--- src/rtl/muldiv_sequencer.sv ---
// Mul/div latency sequencer: issues the unit start, times the operation,
// pulses the HI/LO write at completion and stalls HI/LO hazards in ID.
module muldiv_sequencer #(
    parameter int MULT_CYCLES = 4,
    parameter int DIV_CYCLES  = 32,
    parameter int CNT_W       = 6
) (
    input  logic Clk,
    input  logic Rst_n,
    input  logic ID_MulDivStart,
    input  logic ID_IsDiv,
    input  logic ID_Signed,
    input  logic ID_DivZero,
    input  logic ID_ReadsHiLo,
    input  logic ID_WritesHiLo,
    input  logic Flush,
    output logic Unit_Start,
    output logic Unit_IsDiv,
    output logic Unit_Signed,
    output logic HiLo_Write,
    output logic Busy,
    output logic PCWrite,
    output logic IF_ID_Write,
    output logic ControlMux
);

    localparam logic [1:0] S_IDLE = 2'd0;
    localparam logic [1:0] S_RUN  = 2'd1;
    localparam logic [1:0] S_DONE = 2'd2;

    localparam logic [CNT_W-1:0] MUL_LOAD = CNT_W'(MULT_CYCLES - 1);
    localparam logic [CNT_W-1:0] DIV_LOAD = CNT_W'(DIV_CYCLES - 1);

    logic [1:0]       state;
    logic [CNT_W-1:0] cnt;
    logic             op_div;
    logic             op_signed;
    logic             dz;
    logic             accept;
    logic             accept_dz;
    logic             stall;

    assign accept    = (state == S_IDLE) & ID_MulDivStart & ~Flush;
    assign accept_dz = ID_IsDiv & ID_DivZero;

    always_ff @(posedge Clk or negedge Rst_n) begin
        if (!Rst_n) begin
            state     <= S_IDLE;
            cnt       <= '0;
            op_div    <= 1'b0;
            op_signed <= 1'b0;
            dz        <= 1'b0;
        end else begin
            unique case (state)
                S_IDLE: begin
                    if (accept) begin
                        op_div    <= ID_IsDiv;
                        op_signed <= ID_Signed;
                        dz        <= accept_dz;
                        // A zero divisor skips the iteration and only marks time
                        if (accept_dz)
                            cnt <= '0;
                        else if (ID_IsDiv)
                            cnt <= DIV_LOAD;
                        else
                            cnt <= MUL_LOAD;
                        state <= S_RUN;
                    end
                end
                S_RUN: begin
                    if (cnt == '0)
                        state <= S_DONE;
                    else
                        cnt <= cnt - 1'b1;
                end
                S_DONE: begin
                    state <= S_IDLE;
                end
                default: begin
                    state <= S_IDLE;
                end
            endcase
        end
    end

    // Gated by reset so no start leaks out while the sequencer is held
    assign Unit_Start  = accept & Rst_n;
    assign Unit_IsDiv  = op_div;
    assign Unit_Signed = op_signed;
    assign Busy        = (state != S_IDLE);
    assign HiLo_Write  = (state == S_DONE) & ~dz;

    assign stall = Busy & ~Flush &
                   (ID_ReadsHiLo | ID_WritesHiLo | ID_MulDivStart);

    assign PCWrite     = ~stall;
    assign IF_ID_Write = ~stall;
    assign ControlMux  = ~stall;

endmodule

--- config.mk ---
export PLATFORM = ihp-sg13g2
export DESIGN_NAME = muldiv_sequencer
export DESIGN_NICKNAME = d
export VERILOG_FILES = /design/src/rtl/muldiv_sequencer.sv
export SDC_FILE = /design/constraint.sdc
export NUM_CORES = 1
export LEC_CHECK = 0
export BUFFER_PORTS_ARGS = -buffer_cell sg13g2_buf_2
export CORE_AREA = 20 20 83 86
export DETAILED_ROUTE_END_ITERATION = 8
export DIE_AREA = 0 0 103 106
export GPL_ROUTABILITY_DRIVEN = 1
export PLACE_DENSITY = 0.5
export SYNTH_ARGS = -nofsm -noshare
export SYNTH_HDL_FRONTEND = slang
export SYNTH_SLANG_ARGS = --single-unit
--- constraint.sdc ---
create_clock -name Clk -period 0.9 [get_ports Clk]
set_input_delay 0.09 -clock Clk [delete_from_list [all_inputs] [get_ports Clk]]
set_output_delay 0.09 -clock Clk [all_outputs]
set_load 0.02 [all_outputs]
==> impl_metrics.csv, run 1 <==
group,metric,value,unit
outcome,status,"finished, final reports clean",
route,ant_nets,0,
grt,grt_overflow,0,
final_layout,syn_to_final_growth,30.6,%
worst_setup_path,worst-path-buf-inv,1,
logic_synthesis,yosysWarnings,1,
worst_setup_path,crit_chain,"nor3_2 > buf_2 > nand3_1 > nand3_1 > a21o_1",
worst_setup_path,worst_path_most_repeated_cell,"nand3_1",
power,p_per_area,1460,mW/mm^2
route,initialDrtViolationCount,67,
logic_synthesis,synth_seq_area_share,0.469,
logic_synthesis,synthXorXnorAreaFrac,0,
final_layout,layout.nets,122,
power,power.leakage,149,nW
worst_setup_path,worstReg2RegEnd,"cnt[2]$_DFFE_PN0P_",
place,place_area,0.00138,mm^2
clock_tree,postCtsHoldBufs,0,
worst_setup_path,cpMaxStageDelayCell,"dfrbpq_2",
final_layout,fin_cells,112,
worst_setup_path,cp-start-kind,"flop",
place,dp_hpwl,1920,um
route,wl,2440,um
worst_setup_path,worstSetupPathType,"reg -> reg",
timing,rsz0062_at_grt,"yes",
route,vias,658,
grt,antenna_found_initial,0,
die,dieArea,0.0109,mm^2
timing,hold_violations,0,
die,die_x,103,um
clock_tree,cts_root_buf,"buf_2",
die,num_rows,16,
die,tap_cells,0,
worst_setup_path,endpoint,"cnt[2]$_DFFE_PN0P_",
worst_setup_path,r2r_setup_slack,0.007,ns
logic_synthesis,synth-main-ff-cell,"dfrbpq_1",
run,maxCapViolCount,0,
clock_tree,cts.path.max_buffers,2,
grt,grt_usage,0.0323,
die,start_util,0.304,
timing,fmax,1.12,GHz
worst_setup_path,end_kind,"flop",
logic_synthesis,syn_area_per_cell,15.7,um^2
route,viasPerCell,5.88,
worst_setup_path,arrival,0.95,ns
logic_synthesis,netlist_area,0.00115,mm^2
worst_setup_path,cp_max_fo,5,
min_path,hp-class,"in -> reg",
final_layout,design_area,0.00150,mm^2
worst_setup_path,crit_family,"simple AND/OR/NAND/NOR gates",
timing,finalCritPeriodShare,0.992,
grt,grt_pass1_wl,3770,um
min_path,hold_depth,2,
clock_tree,worstSkewPairLatency,0.17,ns
final_layout,most-common-layout-cells,"buf_2, buf_1, dfrbpq_1, nor3_1",
logic_synthesis,syn-num-nets,82,
timing,clock_skew,0.00515,ns
worst_setup_path,reg2reg_depth,5,
die,design.core.area,0.00377,mm^2
final_layout,drive_gt1_frac,0.321,
min_path,min_from,"ID_Signed",
timing,period_needed,0.893,ns
timing,fin_tns_setup,0,ns
route,drtPass1Iterations,4,
timing,setup_viol,0,
logic_synthesis,synth_compound_area_frac,0.0821,
worst_setup_path,rr_startpoint,"cnt[1]$_DFFE_PN0P_",
place,placed_cells,101,
worst_setup_path,critical-path-max-stage-delay,0.22,ns
logic_synthesis,synth_comb_area_leader,"simple AND/OR/NAND/NOR gates",
power,ir_worst_vdd,4360,uV
clock_tree,cts_tree,"done",
clock_tree,htree_levels,1,
place,place.gp.congestion,0.484,
logic_synthesis,synthMuxAreaShare,0.0632,
timing,slew_headroom,0.904,
clock_tree,cts.clk_slew.worst_paths,0.07,ns
route,drc_errors,0,
place,port_buffers,16,
logic_synthesis,synth_seq_cells,11,
final_layout,final_common_cell,"buf_2",
die,die_height,106,um
power,p_total,0.00219,W
final_layout,num_antenna_cells,0,
grt,grt_max_degree,9,
timing,maxSlewViolCount,0,
worst_setup_path,critical_path_required,0.95,ns
grt,grt_pass1_vias,631,
logic_synthesis,ys_types,20,
worst_setup_path,worst-path-stages,5,
logic_synthesis,synth-simple-area-share,0.354,
die,ios,17,
timing,worst_pin_slew,0.240,ns
timing,drv_fanout,0,
clock_tree,clock_sinks,11,
logic_synthesis,post_synth_inst_count,73,
clock_tree,numCtsBuffers,3,
worst_setup_path,startpoint,"cnt[1]$_DFFE_PN0P_",
route,routedWlPerCell,21.7,um
cell usage after synthesis, types with 2 or more instances:
cell type,number,share of area
buf_1,2,0.013
nand2b_1,4,0.032
nor3_1,8,0.063
dfrbpq_1,11,0.47
a21oi_1,6,0.047
and3_1,2,0.022
nand2_1,4,0.025
nor2_1,7,0.044
and2_1,2,0.016
inv_1,4,0.019
mux2_1,4,0.063
o21ai_1,3,0.024
nor3_2,2,0.028
nor2b_1,2,0.016
nor4_1,6,0.057
nand3_1,2,0.016
per-stage QoR:
stage	util	hold slack [ns]	worst slack, ns
final	0.398	0.111	0.00729
after global routing	0.398	0.109	-0.0510
after CTS	0.383	0.108	-0.000261
after detailed placement	0.366	0.273	-0.00964
after global placement	0.364	0.274	-0.0113
after floorplan	-	0.187	0.00531
cells by family (layout without fill, tap and decap cells):
| kind of cell | count (synthesis) | count (layout) |
|---|---|---|
| AO/OA/AOI/OAI | 10 | 10 |
| buffers and inverters | 6 | 45 |
| flip-flops | 11 | 11 |
| multiplexers | 4 | 4 |
| AND/OR/NAND/NOR | 42 | 42 |
sequential cells by signal, summed over array words and instances, names as in the netlist:
register	count
state	2
Unit_Signed	1
cnt	6
dz	1
Unit_IsDiv	1
what timing repair did:
item,CTS,global route
setup endpoints to repair,7,10
setup buffers,3,4
pin swaps,1,1
gates resized for setup,4,8
cell type report:
type / instances / area, um^2
fillers: 243 / 2270
multi-input cells: 56 / 593
flip-flops and latches: 11 / 546
repair buffers: 37 / 307
clock buffers: 3 / 27.2
inverters: 4 / 21.8
clock inverters: 1 / 5.44
worst min-delay path by stage:
stage,endpoint,slack (ns)
floorplan,Unit_IsDiv$_DFFE_PN0P_,0.19
global placement,cnt[5]$_DFFE_PN0P_,0.27
detailed placement,cnt[5]$_DFFE_PN0P_,0.27
CTS,dz$_DFFE_PN0P_,0.11
global route,Unit_IsDiv$_DFFE_PN0P_,0.11
finish,Unit_Signed$_DFFE_PN0P_,0.11
routing by layer:
| layer | global-route usage | wire, um |
|---|---|---|
| Metal2 | 0.0832 | 1340 |
| Metal3 | 0.0507 | 1050 |
| Metal4 | 0 | 42 |
| Metal5 | 0 | 0 |
power by group:
group          internal [W]  switching (W)
Combinational      0.000459       0.000490
Sequential         0.000956       0.000111
Clock             0.0000701       0.000105
Total               0.00148       0.000706
worst register-to-register path, stage delays in order (launching register included):
cell	delay, ns
dfrbpq_2	0.22
nor3_2	0.11
buf_2	0.12
nand3_1	0.15
nand3_1	0.07
a21o_1	0.11
Note: power is estimated with default switching activity, not from simulation.
==> inputs of run 2 (changes only) <==
ABC_AREA = 1   (was unset)
PLACE_DENSITY = 0.48   (was 0.5)
==> impl_metrics.csv, run 2 <==
group,metric,value,unit
grt,grt_pass1_vias,649,
final_layout,layout.nets,124,
route,ant_nets,0,
worst_setup_path,end_kind,"flop",
outcome,violations,"setup timing",
run,maxCapViolCount,0,
route,routedWlPerCell,20.4,um
timing,maxSlewViolCount,0,
logic_synthesis,netlist_area,0.00110,mm^2
timing,worst_pin_slew,0.167,ns
logic_synthesis,synth-main-ff-cell,"dfrbpq_1",
die,tap_cells,0,
power,ir_worst_vdd,2240,uV
timing,fmax,1.06,GHz
logic_synthesis,syn-num-nets,85,
die,die_height,106,um
worst_setup_path,worstSetupPathType,"reg -> reg",
worst_setup_path,r2r_setup_slack,-0.05,ns
logic_synthesis,yosysWarnings,1,
worst_setup_path,critical-path-max-stage-delay,0.23,ns
place,place_area,0.00129,mm^2
clock_tree,htree_levels,1,
worst_setup_path,worst-path-buf-inv,1,
route,initialDrtViolationCount,17,
die,num_rows,16,
die,start_util,0.290,
timing,drv_fanout,0,
timing,slew_headroom,0.933,
clock_tree,cts_tree,"done",
worst_setup_path,arrival,1.00,ns
logic_synthesis,post_synth_inst_count,76,
outcome,status,"complete, but fails checks",
min_path,hp-class,"in -> reg",
die,ios,17,
place,dp_slack,-0.0142,ns
final_layout,fin_cells,114,
clock_tree,cts.path.max_buffers,2,
power,power.leakage,150,nW
final_layout,top_regs,"cnt: 6 flops, state: 2 flops",
timing,clock_skew,0.00128,ns
timing,setup_viol,8,
logic_synthesis,synth_most_common_cell,"nand2_1",
grt,antenna_found_initial,0,
worst_setup_path,worst_path_most_repeated_cell,"nand2_2",
min_path,hold_depth,2,
grt,grt_pass1_wl,3870,um
grt,grt_overflow,0,
worst_setup_path,cpMaxStageDelayCell,"dfrbpq_1",
route,vias,619,
die,design.core.area,0.00377,mm^2
logic_synthesis,syn_area_per_cell,14.4,um^2
timing,hold_ws,0.123,ns
logic_synthesis,synth_seq_cells,11,
final_layout,final_common_cell,"buf_2",
clock_tree,worstSkewPairLatency,0.16,ns
timing,finalCritPeriodShare,1.05,
final_layout,largest-register,"cnt",
logic_synthesis,ys_types,19,
final_layout,num_antenna_cells,0,
final_layout,nFillCells,258,
min_path,min_from,"ID_Signed",
grt,grt_usage,0.0328,
grt,grt_max_degree,9,
worst_setup_path,reg2reg_depth,6,
clock_tree,postCtsHoldBufs,0,
die,die_x,103,um
logic_synthesis,synth_seq_area_share,0.492,
worst_setup_path,worst-path-stages,6,
worst_setup_path,critical_path_required,0.95,ns
die,dieArea,0.0109,mm^2
worst_setup_path,crit_chain,"nor3_2 > nand4_1 > nand2_2 > buf_1 > nand3_1 > nand2_2",
route,viasPerCell,5.43,
worst_setup_path,cp_max_fo,4,
worst_setup_path,crit_family,"simple AND/OR/NAND/NOR gates",
worst_setup_path,rr_startpoint,"cnt[1]$_DFFE_PN0P_",
place,placed_cells,97,
final_layout,drive_gt1_frac,0.298,
place,dp_hpwl,1710,um
route,drtPass1Iterations,4,
min_path,worst_hold_path.endpoint,"Unit_Signed$_DFFE_PN0P_",
worst_setup_path,cp-start-kind,"flop",
final_layout,design_area,0.00144,mm^2
timing,rsz0062_at_grt,"yes",
clock_tree,cts.clk_slew.worst_paths,0.06,ns
clock_tree,numCtsBuffers,3,
logic_synthesis,synthTopCellsByCount,"nand2_1, inv_1, dfrbpq_1",
place,port_buffers,16,
timing,hold_violations,0,
logic_synthesis,synth_top_area_cell,"dfrbpq_1",
route,wl,2330,um
place,place.gp.congestion,0.536,
clock_tree,clock_sinks,11,
final_layout,syn_to_final_growth,31.8,%
logic_synthesis,synth_top_area_share,0.492,
timing,period_needed,0.945,ns
logic_synthesis,yosys-top-cells-area,"dfrbpq_1, nand2_1, inv_1, nand3_1, o21ai_1",
clock_tree,cts_root_buf,"buf_2",
final_layout,most-common-layout-cells,"buf_2, buf_1, nand2_1, dfrbpq_1, inv_1",
power,p_per_area,577,mW/mm^2
final_layout,largest_register_ffs,6,
worst_setup_path,worstReg2RegEnd,"cnt[4]$_DFFE_PN0P_",
route,drc_errors,0,
timing,final.setup.worst_slack,-0.0454,ns
[run 2: worst register-to-register path, stage delays in order (launching register included)]
cell,delay [ns]
dfrbpq_1,0.23
nor3_2,0.11
nand4_1,0.17
nand2_2,0.10
buf_1,0.09
nand3_1,0.09
nand2_2,0.05
[run 2: routing by layer]
metal   up-vias  share of wire  wire length [um]  GRT usage
Metal1      326              -                 -          -
Metal2      278           0.52              1220     0.0814
Metal3       13           0.46              1080     0.0540
Metal4        2          0.012                27          0
Metal5        -        0.00086                 2          0
[run 2: through the flow]
step | utilization | setup TNS [ns] | power (W)
2_1_floorplan | - | 0 | 0.000649
3_3_place_gp | 0.341 | 0 | 0.000674
3_5_place_dp | 0.341 | -0.0400 | 0.000674
4_1_cts | 0.377 | -0.0151 | 0.000841
5_1_grt | 0.383 | -1.23 | 0.000859
6_report | 0.383 | -0.245 | 0.000834
[run 2: cells by family (layout without fill, tap and decap cells)]
| logic type | Yosys count | count (layout) | synth area share |
|---|---|---|---|
| AO/OA/AOI/OAI | 9 | 9 | 0.0745 |
| XOR/XNOR | 3 | 3 | 0.0397 |
| buffers and inverters | 15 | 53 | 0.0811 |
| flip-flops | 11 | 11 | 0.492 |
| multiplexers | 1 | 1 | 0.0166 |
| AND/OR/NAND/NOR | 37 | 37 | 0.296 |
[run 2: power by group]
part,internal [W],switching (W),total [W]
clock network,0.0000700,0.000101,0.000171
registers,0.000626,0,0.000626
logic,0.0000164,0.0000203,0.0000367
[run 2: timing repair]
| item | CTS | global route |
|---|---|---|
| endpoints found under the hold margin | 0 | 0 |
| setup buffers | 11 | 2 |
| setup endpoints to repair | 7 | 11 |
| resized for setup | 5 | 3 |
| pin swaps | 2 | 1 |
[run 2: worst max-delay path by stage]
stage,from,end,slack [ns]
floorplan,cnt[0]$_DFFE_PN0P_,cnt[4]$_DFFE_PN0P_,0.06
global placement,cnt[1]$_DFFE_PN0P_,cnt[4]$_DFFE_PN0P_,0.01
detailed placement,cnt[1]$_DFFE_PN0P_,cnt[4]$_DFFE_PN0P_,-0.01
CTS,state[1]$_DFFE_PN0P_,Unit_Start,-0.02
global route,cnt[1]$_DFFE_PN0P_,cnt[2]$_DFFE_PN0P_,-0.16
finish,cnt[1]$_DFFE_PN0P_,cnt[4]$_DFFE_PN0P_,-0.05
[run 2: area by class of cell]
type                            instances  area (um^2)  area share
Timing Repair Buffer                   37          325       0.225
Inverter                               12         76.2      0.0528
Clock buffer                            3         27.2      0.0188
Multi-Input combinational cell         50          468       0.324
Sequential cell                        11          543       0.376
Clock inverter                          1         5.44     0.00377
